[src/rtl/seven_segment_pkg.sv]
// Shared seven-segment definitions: segment bit positions, the dark pattern and hex glyphs.
// Pure constants; no latency, no backpressure.
package seven_segment_pkg;

    localparam int SEG_A = 0;
    localparam int SEG_B = 1;
    localparam int SEG_C = 2;
    localparam int SEG_D = 3;
    localparam int SEG_E = 4;
    localparam int SEG_F = 5;
    localparam int SEG_G = 6;

    localparam logic [6:0] M_A = 7'(1 << SEG_A);
    localparam logic [6:0] M_B = 7'(1 << SEG_B);
    localparam logic [6:0] M_C = 7'(1 << SEG_C);
    localparam logic [6:0] M_D = 7'(1 << SEG_D);
    localparam logic [6:0] M_E = 7'(1 << SEG_E);
    localparam logic [6:0] M_F = 7'(1 << SEG_F);
    localparam logic [6:0] M_G = 7'(1 << SEG_G);

    // Active-high "all segments dark"; drivers invert it for common-anode parts.
    localparam logic [6:0] SEG_OFF = 7'b000_0000;

    // Entry n is the active-high glyph for hex digit n, bit order {g,f,e,d,c,b,a}.
    localparam logic [15:0][6:0] GLYPH_TABLE = {
        M_A | M_E | M_F | M_G,                     // F
        M_A | M_D | M_E | M_F | M_G,               // E
        M_B | M_C | M_D | M_E | M_G,               // d
        M_A | M_D | M_E | M_F,                     // C
        M_C | M_D | M_E | M_F | M_G,               // b
        M_A | M_B | M_C | M_E | M_F | M_G,         // A
        M_A | M_B | M_C | M_D | M_F | M_G,         // 9
        M_A | M_B | M_C | M_D | M_E | M_F | M_G,   // 8
        M_A | M_B | M_C,                           // 7
        M_A | M_C | M_D | M_E | M_F | M_G,         // 6
        M_A | M_C | M_D | M_F | M_G,               // 5
        M_B | M_C | M_F | M_G,                     // 4
        M_A | M_B | M_C | M_D | M_G,               // 3
        M_A | M_B | M_D | M_E | M_G,               // 2
        M_B | M_C,                                 // 1
        M_A | M_B | M_C | M_D | M_E | M_F          // 0
    };

endpackage

[src/rtl/seven_segment_decoder.sv]
// Hex nibble to active-high seven-segment glyph.
// Latency: combinational. Backpressure: none.
module seven_segment_decoder
    import seven_segment_pkg::*;
(
    input  logic [3:0] i_nibble,
    output logic [6:0] o_seg
);

    assign o_seg = GLYPH_TABLE[i_nibble];

endmodule

[src/rtl/seven_segment_scan_driver.sv]
// Time-multiplexed hex display driver with frame-coherent updates, leading-zero blanking and PWM dimming.
// Latency: pins lag the slot/digit counters by one clock. Backpressure: none; load is accepted every cycle.
module seven_segment_scan_driver
    import seven_segment_pkg::*;
#(
    parameter int N_DIGITS   = 4,
    parameter int SCAN_DIV   = 50000,
    parameter int ACTIVE_LOW = 1
) (
    input  logic                        clk,
    input  logic                        rst_n,
    input  logic                        enable,
    input  logic                        load,
    input  logic [4*N_DIGITS-1:0]       value,
    input  logic [N_DIGITS-1:0]         dp_in,
    input  logic                        blank_lz,
    input  logic [3:0]                  brightness,
    output logic [6:0]                  segments,
    output logic                        dp,
    output logic [N_DIGITS-1:0]         anode,
    output logic [$clog2(N_DIGITS)-1:0] digit_idx,
    output logic                        frame_start
);

    localparam int CNT_W = $clog2(SCAN_DIV);
    localparam int DIG_W = $clog2(N_DIGITS);
    localparam int STEP  = SCAN_DIV / 16;
    localparam logic POL = (ACTIVE_LOW != 0);
    localparam logic [CNT_W-1:0] CNT_LAST = CNT_W'(SCAN_DIV - 1);
    localparam logic [DIG_W-1:0] DIG_LAST = DIG_W'(N_DIGITS - 1);

    logic [CNT_W-1:0]      r_cnt;
    logic [DIG_W-1:0]      r_dig;
    logic [3:0]            r_bright;
    logic [4*N_DIGITS-1:0] r_pend_val;
    logic [N_DIGITS-1:0]   r_pend_dp;
    logic [4*N_DIGITS-1:0] r_shad_val;
    logic [N_DIGITS-1:0]   r_shad_dp;
    logic [6:0]            r_seg;
    logic                  r_dp;
    logic [N_DIGITS-1:0]   r_anode;
    logic [DIG_W-1:0]      r_dig_out;
    logic                  r_frame_start;

    logic                  w_slot_start;
    logic                  w_slot_last;
    logic                  w_frame_wrap;
    logic [3:0]            w_bright;
    logic [CNT_W:0]        w_thresh;
    logic                  w_duty_on;
    logic [3:0]            w_nibble;
    logic                  w_upper_zero;
    logic                  w_blank;
    logic                  w_lit;
    logic [6:0]            w_seg_hi;
    logic [N_DIGITS-1:0]   w_onehot;

    assign w_slot_start = (r_cnt == '0);
    assign w_slot_last  = (r_cnt == CNT_LAST);
    assign w_frame_wrap = enable && w_slot_last && (r_dig == DIG_LAST);

    // Cycle 0 of a slot uses the live code so the whole slot sees one sampled value.
    assign w_bright  = w_slot_start ? brightness : r_bright;
    assign w_thresh  = (CNT_W+1)'((int'(w_bright) + 1) * STEP);
    assign w_duty_on = ({1'b0, r_cnt} < w_thresh);

    assign w_nibble = r_shad_val[{r_dig, 2'b00} +: 4];

    always_comb begin
        w_upper_zero = 1'b1;
        for (int i = 0; i < N_DIGITS; i++) begin
            if (i >= int'(r_dig) && r_shad_val[4*i +: 4] != 4'h0) begin
                w_upper_zero = 1'b0;
            end
        end
    end

    assign w_blank  = blank_lz && (r_dig != '0) && w_upper_zero;
    assign w_lit    = enable && !w_blank && w_duty_on;
    assign w_onehot = {{(N_DIGITS-1){1'b0}}, 1'b1} << r_dig;

    seven_segment_decoder u_decoder (
        .i_nibble (w_nibble),
        .o_seg    (w_seg_hi)
    );

    always_ff @(posedge clk or negedge rst_n) begin
        if (!rst_n) begin
            r_cnt         <= '0;
            r_dig         <= '0;
            r_bright      <= '0;
            r_pend_val    <= '0;
            r_pend_dp     <= '0;
            r_shad_val    <= '0;
            r_shad_dp     <= '0;
            r_seg         <= SEG_OFF ^ {7{POL}};
            r_dp          <= POL;
            r_anode       <= {N_DIGITS{POL}};
            r_dig_out     <= '0;
            r_frame_start <= 1'b0;
        end else begin
            if (load) begin
                r_pend_val <= value;
                r_pend_dp  <= dp_in;
            end
            // A coincident load lands in pending while the older pending moves to shadow.
            if (w_frame_wrap) begin
                r_shad_val <= r_pend_val;
                r_shad_dp  <= r_pend_dp;
            end

            r_frame_start <= enable && w_slot_start && (r_dig == '0);
            r_dig_out     <= enable ? r_dig : '0;
            r_seg         <= (w_lit ? w_seg_hi : SEG_OFF) ^ {7{POL}};
            r_dp          <= (w_lit && r_shad_dp[r_dig]) ^ POL;
            r_anode       <= (w_lit ? w_onehot : '0) ^ {N_DIGITS{POL}};

            if (!enable) begin
                r_cnt <= '0;
                r_dig <= '0;
            end else begin
                if (w_slot_start) begin
                    r_bright <= brightness;
                end
                if (w_slot_last) begin
                    r_cnt <= '0;
                    r_dig <= (r_dig == DIG_LAST) ? '0 : r_dig + 1'b1;
                end else begin
                    r_cnt <= r_cnt + 1'b1;
                end
            end
        end
    end

    assign segments    = r_seg;
    assign dp          = r_dp;
    assign anode       = r_anode;
    assign digit_idx   = r_dig_out;
    assign frame_start = r_frame_start;

endmodule

[config.mk]
export PLATFORM = asap7
export DESIGN_NAME = seven_segment_scan_driver
export DESIGN_NICKNAME = d
export VERILOG_FILES = /design/src/rtl/seven_segment_pkg.sv /design/src/rtl/seven_segment_decoder.sv /design/src/rtl/seven_segment_scan_driver.sv
export SDC_FILE = /design/constraint.sdc
export NUM_CORES = 1
export LEC_CHECK = 0
export BUFFER_PORTS_ARGS = -buffer_cell BUFx3_ASAP7_75t_R
export CORE_AREA = 0.8 0.8 12.8 13
export CORNER = BC
export CTS_BUF_LIST = BUFx16f_ASAP7_75t_R
export DETAILED_ROUTE_END_ITERATION = 8
export DIE_AREA = 0 0 13.6 13.8
export GPL_TIMING_DRIVEN = 0
export HOLD_SLACK_MARGIN = 15.0
export PLACE_DENSITY = 0.85
export SLEW_MARGIN = 25
export SYNTH_ARGS = -nofsm -noshare
export SYNTH_HDL_FRONTEND = slang
export SYNTH_SLANG_ARGS = --single-unit
[constraint.sdc]
# times in ps, capacitances in fF
create_clock -name clk -period 630 [get_ports clk]
set_input_delay 126 -clock clk [delete_from_list [all_inputs] [get_ports clk]]
set_output_delay 126 -clock clk [all_outputs]
set_load 2 [all_outputs]
==> results of run 1 <==
[per-layer routing]
layer	global-route usage, %	vias up	share of wire [%]
M6	0	2	0.069
M1	-	2177	-
M5	3.48	4	2.8
M2	22.4	3166	35
M7	0	-	0.069
M4	2.30	52	10
M3	20.1	404	52
[kinds of logic (layout without fill, tap and decap cells)]
logic type | Yosys count | in the layout | share of synthesized area, %
AO/OA/AOI/OAI | 164 | 164 | 25.2
XOR/XNOR | 10 | 10 | 2.10
buffers and inverters | 88 | 145 | 7.16
AND/OR/NAND/NOR | 227 | 227 | 27.5
other | 1 | 77 | 0.0567
adder cells (fa/ha/maj) | 1 | 1 | 0.170
flip-flops | 77 | 77 | 37.8
[state kept, by name, summed over array words and instances (netlist names)]
signal       count
anode            4
digit_idx        2
dp               1
frame_start      1
r_bright         4
r_cnt           16
r_dig            2
r_pend_dp        4
r_pend_val      16
r_shad_dp        4
r_shad_val      16
segments         7
[cell type report]
class / instances / area (um2) / area share (%)
clock buffers: 9 / 2.89 / 3.18
flip-flops and latches: 77 / 29.2 / 32.1
plain buffers: 45 / 3.65 / 4.01
clock inverters: 7 / 1.36 / 1.49
well taps: 90 / 2.62 / 2.89
tie cells: 77 / 3.37 / 3.70
inverters: 43 / 1.88 / 2.07
multi-input cells: 402 / 42.4 / 46.6
repair buffers: 41 / 3.59 / 3.95
[metrics by stage]
| step | setup slack, ps | power (mW) | instance area (um2) |
|---|---|---|---|
| 2_1_floorplan | 279 | 0.270 | 80.5 |
| 3_3_place_gp | 254 | 0.290 | 86.7 |
| 3_5_place_dp | 251 | 0.293 | 86.7 |
| 4_1_cts | 266 | 0.526 | 90.9 |
| 5_1_grt | 256 | 0.539 | 90.9 |
| 6_report | 262 | 0.525 | 90.9 |
[placed cells by master (no fill, tap or decap), types with 4 or more instances in the layout]
| master | synthesis | layout |
|---|---|---|
| DFFASRHQNx1 | 77 | 77 |
| AOI21x1 | 15 | 15 |
| TIEHIx1 | 1 | 77 |
| OA21x2 | 36 | 36 |
| OA211x2 | 20 | 20 |
| XNOR2x2 | 7 | 7 |
| AO221x1 | 6 | 6 |
| OR2x2 | 10 | 10 |
| BUFx3 | 12 | 53 |
| AO211x2 | 6 | 6 |
| OR5x1 | 9 | 9 |
| BUFx16f | 0 | 9 |
| AND4x1 | 5 | 5 |
| NOR2x1 | 29 | 29 |
| OR4x1 | 20 | 20 |
| INVx1 | 43 | 43 |
| NAND2x1 | 49 | 49 |
| AND5x1 | 4 | 4 |
| BUFx2 | 30 | 30 |
| OAI21x1 | 10 | 10 |
| AO21x1 | 48 | 48 |
| AO31x2 | 7 | 7 |
| OR3x1 | 32 | 32 |
| AND2x2 | 35 | 35 |
| AND3x1 | 26 | 26 |
| AO22x1 | 4 | 4 |
[where the power goes]
part           switching (mW)  internal, mW  total, mW
combinational          0.0722        0.0683      0.141
sequential            0.00864         0.142      0.151
clock                  0.0942         0.139      0.233
total                   0.175         0.349      0.525
[worst max-delay path by stage]
stage | slack [ps] | start | endpoint | cells after the start
detailed placement | 251 | brightness[2] | anode[3]$_DFF_PN1_ | 11
global placement | 254 | brightness[2] | anode[3]$_DFF_PN1_ | 11
floorplan | 279 | brightness[2] | anode[2]$_DFF_PN1_ | 10
finish | 262 | r_cnt[1]$_DFF_PN0_ | anode[1]$_DFF_PN1_ | 12
global route | 256 | r_cnt[1]$_DFF_PN0_ | anode[1]$_DFF_PN1_ | 12
CTS | 266 | r_cnt[12]$_DFF_PN0_ | anode[1]$_DFF_PN1_ | 12
==> flow_metrics.py, run 1 <==
metrics = {
    "synthesis": {
        "synth_top_area_cell": "DFFASRHQNx1",
        "synthTopCellsByArea": "DFFASRHQNx1, NAND2x1, AO21x1",
        "syn_avg_cell_area_um2": 0.136,
        "yosysMostFrequentCell": "DFFASRHQNx1",
        "synth_seq_cells": 77,
        "ys_top_cells_by_count": "DFFASRHQNx1, NAND2x1, AO21x1, INVx1, OA21x2",
        "synth_top_cell_area_share_pct": 37.8,
        "syn-cell-area_um2": 77.1,
        "synth_seq_area_share_pct": 37.8,
        "synth_warnings": 1,
        "synth_cell_types": 41,
        "synth_cells": 568,
        "synth_ff_type": "DFFASRHQNx1",
        "synthArstFlopShare_pct": 100,
    },
    "global_route": {
        "grt_pass1_wl_um": 2400,
        "grt.overflow.total": 0,
        "grt_pass1_vias": 5117,
        "grt_max_degree": 78,
        "grtUsageTotal_pct": 9.86,
    },
    "layout": {
        "fin_util_pct": 62.4,
        "final_nets": 725,
        "final_cells": 791,
        "drive_gt1_share_pct": 33.5,
        "n_antenna_cell": 0,
        "fillerInstances": 721,
        "area_growth_syn_to_layout_pct": 17.9,
    },
    "floorplan": {
        "boundaryPins": 44,
        "die_height_um": 13.8,
        "dieArea_um2": 188,
        "die-width_um": 13.6,
        "core_area_um2": 146,
        "fp-row-count": 45,
        "start_util_pct": 53.0,
    },
    "clock_network": {
        "cts_inserted_buffers": 9,
        "cts_tree": "done",
        "clock_path_buffers": 2,
        "cts.sinks": 77,
        "cts_resized": 0,
        "cts_setup_buffers": 0,
        "htreeDepth": 3,
        "hold_buffers": 0,
        "clkTransAtPathRegs_ps": 11,
        "clk_latency_ps": 40,
        "cts-root-buf": "BUFx16f",
    },
    "hold_path": {
        "min_path_type": "flop to flop",
        "min_to": "r_shad_dp[3]$_DFFE_PN0P_",
        "worstHoldPathCells": 1,
        "hp-start": "r_pend_dp[3]$_DFFE_PN0P_",
    },
    "power": {
        "power_density_nw_per_um2": 5770,
        "leakagePower_nw": 53.5,
        "ir_worst_vdd_v": 0.00188,
    },
    "place": {
        "place_inst": 775,
        "portBuffers": 41,
        "dpl.hpwl_um": 1090,
        "gp_congestion": 0.593,
    },
    "critical_path": {
        "required_ps": 661,
        "reg2regPathDepth": 12,
        "regToRegSetupSlack_ps": 262,
        "worstPathArrival_ps": 399,
        "cp-end-kind": "flop",
        "rr_endpoint": "anode[1]$_DFF_PN1_",
        "r2r-start": "r_cnt[1]$_DFF_PN0_",
        "crit_slowest_cell": "DFFASRHQNx1",
        "path_buf_inv": 2,
        "crit_path_max_incr_delay_ps": 59,
        "start_kind": "flop",
        "critical_path.max_fanout": 10,
        "cp_cell_sequence": "AND4x2 > NAND3x2 > OR3x1 > BUFx3 > NAND2x2 > BUFx4f > AND2x2 > AO21x1 > AOI211x1 > AND3x2 > OR5x1 > OA211x2",
        "crit_family": "simple AND/OR/NAND/NOR gates",
        "path_class": "flop to flop",
    },
    "drt": {
        "via_per_inst": 7.34,
        "routedWlPerCell_um": 1.84,
        "ant_nets": 0,
        "wl_m4_um": 150,
        "dr.pass1.iters": 4,
        "m2_length_um": 509,
        "wl_m3_um": 755,
        "drc": 0,
        "wl_um": 1460,
        "vias": 5805,
        "drtIter0Drc": 160,
    },
    "sta": {
        "clock_skew_ps": 4.87,
        "fin_crit_sh_pct": 58.4,
        "finalHoldViolations": 0,
        "fmax_mhz": 2720,
        "setup_viol": 0,
        "rsz0062_at_grt": "false",
        "slew_violations": 0,
        "slew_headroom_pct": 41.3,
        "fin_crit_ps": 368,
        "setup-tns-final_ps": 0,
        "hold_ws_ps": 39.5,
        "tightest_slew_ps": 188,
    },
    "run": {
        "maxCapViolations": 0,
    },
    "outcome": {
        "status": "finished clean",
    },
}
(Power assumes the default switching activity.)
==> inputs of run 2 (changes only) <==
--- a/config.mk
+++ b/config.mk
@@ -5,15 +5,16 @@
 export SDC_FILE = /design/constraint.sdc
 export NUM_CORES = 1
 export LEC_CHECK = 0
+export ABC_AREA = 1
 export BUFFER_PORTS_ARGS = -buffer_cell BUFx3_ASAP7_75t_R
-export CORE_AREA = 0.8 0.8 12.8 13
+export CORE_AREA = 0.8 0.8 12.1 12.3
 export CORNER = BC
 export CTS_BUF_LIST = BUFx16f_ASAP7_75t_R
 export DETAILED_ROUTE_END_ITERATION = 8
-export DIE_AREA = 0 0 13.6 13.8
+export DIE_AREA = 0 0 12.9 13.1
 export GPL_TIMING_DRIVEN = 0
 export HOLD_SLACK_MARGIN = 15.0
-export PLACE_DENSITY = 0.85
+export PLACE_DENSITY = 0.88
 export SLEW_MARGIN = 25
 export SYNTH_ARGS = -nofsm -noshare
 export SYNTH_HDL_FRONTEND = slang
==> constraint.sdc (replaced) <==
# times in ps, capacitances in fF
create_clock -name clk -period 300 [get_ports clk]
set_input_delay 60 -clock clk [delete_from_list [all_inputs] [get_ports clk]]
set_output_delay 60 -clock clk [all_outputs]
set_load 2 [all_outputs]
==> run 2 against run 1 <==
  * The run now ends with setup timing unresolved
  * Hold slack got worse by 6.8 ps
  * Register-to-register slack got worse by 300 ps
  * Sequential cell count unchanged
  * Synthesized cell count decreased by 9.7%
  * Largest cell class unchanged
  * Largest power group unchanged
  * Highest routed layer is now M5
==> flow_metrics.py, run 2 <==
metrics = {
    "clock_network": {
        "clock_path_buffers": 2,
        "cts_inserted_buffers": 9,
        "clkTransAtPathRegs_ps": 9,
        "clk_latency_ps": 38,
        "hold_buffers": 0,
        "cts-root-buf": "BUFx16f",
        "htreeDepth": 3,
        "cts.sinks": 77,
        "cts_tree": "done",
    },
    "critical_path": {
        "cp_cell_sequence": "BUFx6f > NAND2x2 > NOR2x1 > NAND2x2 > INVx1 > NAND2x1 > OAI21x1 > NAND2x2 > INVx1 > NOR2x1 > INVx1 > NAND2x1 > AOI21x1 > NOR2x1 > AOI21x1 > OAI21x1 > AOI21x1 > BUFx12 > NAND2x2",
        "crit_slowest_cell": "DFFASRHQNx1",
        "cp-end-kind": "flop",
        "cp_common_cell": "NAND2x2",
        "critical_path.max_fanout": 5,
        "required_ps": 321,
        "path_buf_inv": 5,
        "crit_path_max_incr_delay_ps": 41,
        "worstPathArrival_ps": 356,
        "start_kind": "flop",
        "regToRegSetupSlack_ps": -35,
        "crit_family": "simple AND/OR/NAND/NOR gates",
        "path_class": "flop to flop",
    },
    "synthesis": {
        "yosysMostFrequentCell": "NOR2x1",
        "synth_ff_type": "DFFASRHQNx1",
        "synth_warnings": 1,
        "syn-cell-area_um2": 68.6,
        "synthTopCellsByArea": "DFFASRHQNx1, NOR2x1, AO21x1",
        "synth_cells": 513,
        "synth_seq_area_share_pct": 42.6,
        "synth_cell_types": 36,
        "syn_avg_cell_area_um2": 0.134,
        "synth_top_cell_area_share_pct": 42.6,
        "synth_seq_cells": 77,
        "synth_top_area_cell": "DFFASRHQNx1",
        "synthArstFlopShare_pct": 100,
        "ys_top_cells_by_count": "NOR2x1, INVx1, DFFASRHQNx1, AO21x1, NAND2x1",
    },
    "floorplan": {
        "die_height_um": 13.1,
        "core_area_um2": 128,
        "boundaryPins": 44,
        "dieArea_um2": 169,
        "fp-row-count": 42,
        "die-width_um": 12.9,
        "start_util_pct": 53.6,
    },
    "sta": {
        "fin_crit_sh_pct": 112,
        "slew_headroom_pct": 32.0,
        "tightest_slew_ps": 218,
        "fmax_mhz": 2990,
        "setup-tns-final_ps": -412,
        "fin_crit_ps": 335,
        "finalHoldViolations": 0,
        "slew_violations": 0,
        "rsz0062_at_grt": "true",
        "fin_ws_ps": -35.0,
        "clock_skew_ps": 3.12,
        "setup_viol": 13,
    },
    "drt": {
        "routedWlPerCell_um": 1.65,
        "drtIter0Drc": 90,
        "drc": 0,
        "wl_um": 1280,
        "dr.pass1.iters": 4,
        "ant_nets": 0,
        "m2_length_um": 436,
        "wl_m4_um": 134,
        "topRoutingLayerUsed": "M5",
        "vias": 4879,
        "wl_m3_um": 677,
        "via_per_inst": 6.28,
    },
    "layout": {
        "drive_gt1_share_pct": 26.6,
        "most-common-layout-cells": "NOR2x1, INVx1, BUFx3",
        "top_regs": "r_cnt (16), r_pend_val (16), r_shad_val (16)",
        "final_nets": 717,
        "n_antenna_cell": 0,
        "finish.instance_area_um2": 86.4,
        "area_growth_syn_to_layout_pct": 25.9,
        "fin_util_pct": 67.5,
        "fillerInstances": 597,
        "final_common_cell": "NOR2x1",
    },
    "global_route": {
        "grt_pass1_wl_um": 2110,
        "grt.overflow.total": 0,
        "grt_pass1_vias": 4684,
        "grtUsageTotal_pct": 9.79,
        "grt_max_degree": 78,
    },
    "place": {
        "gp_congestion": 0.562,
        "dpl_cell_area_um2": 77.9,
        "dp_slack_ps": -67.1,
        "portBuffers": 41,
        "dpl.hpwl_um": 905,
    },
    "hold_path": {
        "min_path_type": "primary input to flop",
    },
    "outcome": {
        "failed_checks": "setup timing",
        "status": "complete, but fails checks",
    },
    "power": {
        "leakagePower_nw": 46.1,
        "ir_worst_vdd_v": 0.00933,
        "power_density_nw_per_um2": 13200,
    },
    "run": {
        "maxCapViolations": 0,
    },
}
[run 2: cell types whose count changed after synthesis, sizes merged, moves of 18 or more]
cell / previous run / this run
OA21: 36 / 10
OA211: 20 / 0
OAI21: 10 / 28
OR3: 32 / 0
AO21: 48 / 66
INV: 43 / 85
AND2: 36 / 12
NOR2: 29 / 90
BUF: 45 / 19
[run 2: layout make-up]
class	instances	area [um2]	area share, %
Inverter	85	3.81	4.41
Buffer	19	1.98	2.30
Multi-Input combinational cell	331	33.9	39.2
Tie cell	77	3.37	3.90
Timing Repair Buffer	88	8.02	9.29
Sequential cell	77	29.2	33.8
Clock inverter	7	0.802	0.929
Tap cell	84	2.45	2.84
Clock buffer	9	2.89	3.34
[run 2: path summary, 6_finish.rpt]
path | startpoint | endpoint | depth (start not counted)
min in group asynchronous | rst_n | r_pend_dp[0]$_DFFE_PN0P_ | 1
max in group asynchronous | rst_n | anode[3]$_DFF_PN1_ | 1
hold reg to reg | r_shad_dp[0]$_DFFE_PN0P_ | r_shad_dp[0]$_DFFE_PN0P_ | 2
setup reg to reg | r_cnt[13]$_DFF_PN0_ | anode[1]$_DFF_PN1_ | 19
setup / recovery | r_cnt[13]$_DFF_PN0_ | anode[1]$_DFF_PN1_ | 19
hold / removal | value[15] | r_pend_val[15]$_DFFE_PN0P_ | 2
[run 2: report_power, final]
part / leakage, nW / switching [mW] / internal, mW
Combinational: 34.0 / 0.193 / 0.145
Sequential: 8.78 / 0.0176 / 0.313
Clock: 3.37 / 0.183 / 0.286
[run 2: stage by stage]
| step | instances | hold slack (ps) | power, mW |
|---|---|---|---|
| global route | 777 | 31.5 | 1.17 |
| finish | 777 | 32.7 | 1.14 |
| detailed placement | 714 | 47.9 | 0.621 |
| floorplan | 589 | 34.2 | 0.576 |
| CTS | 765 | 31.2 | 1.11 |
| global placement | 714 | 47.4 | 0.617 |
[run 2: worst reg2reg max path, stage by stage (launching register included)]
cell and delay (ps):
DFFASRHQNx1 41, BUFx6f 16, NAND2x2 13, NOR2x1 16, NAND2x2 13, INVx1 9
NAND2x1 18, OAI21x1 25, NAND2x2 24, INVx1 17, NOR2x1 14, INVx1 9
NAND2x1 14, AOI21x1 9, NOR2x1 10, AOI21x1 10, OAI21x1 12, AOI21x1 15
BUFx12 25, NAND2x2 9
[run 2: repair_timing]
action,4_1_cts,5_1_grt
gates resized for setup,6,3
pin swaps,17,18
hold endpoints to repair,0,0
setup buffers,34,12
cloned,1,0
endpoints found under the setup margin,14,14
[run 2: layer usage]
| layer | vias to the layer above | global-route usage (%) |
|---|---|---|
| M7 | - | 0 |
| M5 | 0 | 3.11 |
| M2 | 2632 | 20.9 |
| M1 | 1911 | - |
| M6 | 0 | 0 |
| M3 | 302 | 21.2 |
| M4 | 34 | 2.62 |
[run 2: cell families after synthesis]
logic type | count (synthesis) | share of synthesized area (%)
AO/OA/AOI/OAI | 136 | 20.8
XOR/XNOR | 4 | 0.957
buffers and inverters | 104 | 8.44
flip-flops | 77 | 42.6
other | 1 | 0.0638
AND/OR/NAND/NOR | 191 | 27.2
==> inputs of run 3 (changes only) <==
--- a/config.mk
+++ b/config.mk
@@ -15,6 +15,7 @@
 export GPL_TIMING_DRIVEN = 0
 export HOLD_SLACK_MARGIN = 15.0
 export PLACE_DENSITY = 0.88
+export REMOVE_ABC_BUFFERS = 1
 export SLEW_MARGIN = 25
 export SYNTH_ARGS = -nofsm -noshare
 export SYNTH_HDL_FRONTEND = slang
==> run 3 against run 2 <==
  * The run still ends with setup timing unresolved
  * Global-route usage grew 0.72 points
  * Utilization rose by 1.3 points
  * Combinational power is 7.7% higher
  * Final cell count up 0.51%
  * Setup slack got worse by 3.4 ps
  * First-iteration DRC count decreased by 14%
  * Largest cell class unchanged
==> flow_metrics.py, run 3 (synthesis results as in run 2) <==
metrics = {
    "outcome": {
        "failed_checks": "setup timing",
        "status": "complete, but fails checks",
    },
    "layout": {
        "area_growth_syn_to_layout_pct": 28.3,
        "fin_util_pct": 68.8,
        "top_regs": "r_cnt (16), r_pend_val (16), r_shad_val (16)",
        "final_common_cell": "BUFx3",
        "final_cells": 781,
        "finish.instance_area_um2": 88.0,
        "final_nets": 721,
        "most-common-layout-cells": "BUFx3, NOR2x1, INVx1, DFFASRHQNx1, TIEHIx1",
        "n_antenna_cell": 0,
        "drive_gt1_share_pct": 28.8,
    },
    "critical_path": {
        "crit_slowest_cell": "DFFASRHQNx1",
        "r2r-start": "r_cnt[11]$_DFF_PN0_",
        "path_class": "flop to flop",
        "cp-end-kind": "flop",
        "cp_common_cell": "OAI21x1",
        "start_kind": "flop",
        "cp_cell_sequence": "NAND2x1 > NOR2x1 > NAND2x2 > BUFx6f > OAI21x1 > OAI21x1 > BUFx3 > NAND2x2 > OAI21x1 > INVx2 > NOR2x2 > OAI21x1 > AOI21x1 > NOR2x1 > NOR2x1 > AOI21x1 > OAI21x1 > AOI21x1 > BUFx6f > NAND2x2",
        "critical_path.max_fanout": 6,
        "worstPathArrival_ps": 360,
        "crit_path_max_incr_delay_ps": 47,
        "cp-startpoint": "r_cnt[11]$_DFF_PN0_",
        "required_ps": 322,
    },
    "floorplan": {
        "fp-row-count": 42,
        "start_util_pct": 53.6,
        "die_height_um": 13.1,
        "core_area_um2": 128,
        "boundaryPins": 44,
        "dieArea_um2": 169,
        "die-width_um": 12.9,
    },
    "drt": {
        "wl_m3_um": 795,
        "dr.pass1.iters": 4,
        "drc": 0,
        "wl_m4_um": 153,
        "vias": 5103,
        "ant_nets": 0,
        "drtIter0Drc": 77,
        "wl_um": 1430,
        "via_per_inst": 6.53,
        "routedWlPerCell_um": 1.83,
        "m2_length_um": 444,
    },
    "sta": {
        "clock_skew_ps": 3.48,
        "finalHoldViolations": 0,
        "fin_crit_ps": 338,
        "slew_violations": 0,
        "setup_viol": 12,
        "fin_ws_ps": -38.3,
        "fin_crit_sh_pct": 113,
        "rsz0062_at_grt": "true",
        "slew_headroom_pct": 35.6,
        "fmax_mhz": 2960,
        "hold_ws_ps": 31.3,
        "tightest_slew_ps": 206,
        "setup-tns-final_ps": -442,
    },
    "power": {
        "leakagePower_nw": 47.7,
        "total_power_mw": 1.17,
        "ir_worst_vdd_v": 0.00957,
        "power_density_nw_per_um2": 13300,
    },
    "hold_path": {
        "hp-start": "value[15]",
        "min_path_type": "primary input to flop",
    },
    "clock_network": {
        "htreeDepth": 3,
        "clkTransAtPathRegs_ps": 11,
        "cts_tree": "done",
        "clk_latency_ps": 38,
        "cts_inserted_buffers": 9,
        "clock_path_buffers": 2,
        "hold_buffers": 0,
        "cts-root-buf": "BUFx16f",
        "cts.sinks": 77,
    },
    "global_route": {
        "grt.overflow.total": 0,
        "grt_pass1_vias": 4818,
        "grt_pass1_wl_um": 2250,
        "grtUsageTotal_pct": 10.5,
        "grt_max_degree": 78,
    },
    "place": {
        "dpl.hpwl_um": 875,
        "gp_congestion": 0.598,
        "dp_slack_ps": -123,
        "portBuffers": 43,
        "place_inst": 700,
        "dpl_cell_area_um2": 76.6,
    },
    "run": {
        "maxCapViolations": 0,
    },
}
==> run 3: changes by cell type in the layout (fill, tap and decap cells not counted), moves of 2 or more <==
cell,before,now
BUFx3,82,99
INVx5,2,0
BUFx2,12,0
NOR3x1,3,1
INVx2,3,8
NAND2x2,21,24
NOR3x2,0,2
AND3x2,2,0
AND3x4,1,4
INVx1,82,77
NAND2x1,37,34
==> run 3: metal layers <==
| layer | share of wire (%) | track usage, % | vias to the layer above |
|---|---|---|---|
| M7 | 0 | 0 | - |
| M6 | 0 | 0 | 0 |
| M5 | 2.5 | 3.19 | 0 |
| M4 | 11 | 2.41 | 39 |
| M3 | 56 | 24.0 | 369 |
| M2 | 31 | 21.4 | 2777 |
| M1 | - | - | 1918 |
==> run 3: cell type report <==
| class | count | area, um2 |
|---|---|---|
| Clock buffer | 9 | 2.89 |
| Inverter | 85 | 3.88 |
| Tap cell | 84 | 2.45 |
| Tie cell | 77 | 3.37 |
| Clock inverter | 7 | 1.04 |
| Fill cell | 554 | 40.0 |
| Timing Repair Buffer | 111 | 10.4 |
| Sequential cell | 77 | 29.2 |
| Multi-Input combinational cell | 331 | 34.7 |
==> run 3: worst paths after layout <==
| path | slack, ps | end | depth (start not counted) |
|---|---|---|---|
| worst max-delay path | -38 | anode[1]$_DFF_PN1_ | 20 |
| worst min-delay path | 31 | r_pend_val[15]$_DFFE_PN0P_ | 2 |
| worst max register to register | -38 | anode[1]$_DFF_PN1_ | 20 |
| worst min register to register | 48 | r_shad_dp[3]$_DFFE_PN0P_ | 2 |
| max in group asynchronous | 157 | segments[0]$_DFF_PN1_ | 1 |
| min in group asynchronous | 45 | r_pend_dp[3]$_DFFE_PN0P_ | 1 |
==> run 3: where the power goes <==
group | switching, mW | internal [mW] | total [mW]
logic | 0.209 | 0.155 | 0.364
clock network | 0.187 | 0.287 | 0.473
registers | 0.0178 | 0.313 | 0.330
total | 0.413 | 0.754 | 1.17
==> run 3: worst max-delay path: cells and delay by family, from the launching register on <==
family | cells | cell delay [ps]
flip-flops | 1 | 47
buffers and inverters | 4 | 68
AO/OA/AOI/OAI | 8 | 95
AND/OR/NAND/NOR | 8 | 103
==> run 3: what timing repair did <==
| item | 4_1_cts | 5_1_grt |
|---|---|---|
| setup buffers | 51 | 14 |
| pin swaps | 31 | 24 |
| cloned | 0 | 0 |
| resized for setup | 14 | 10 |
| endpoints found under the setup margin | 14 | 23 |
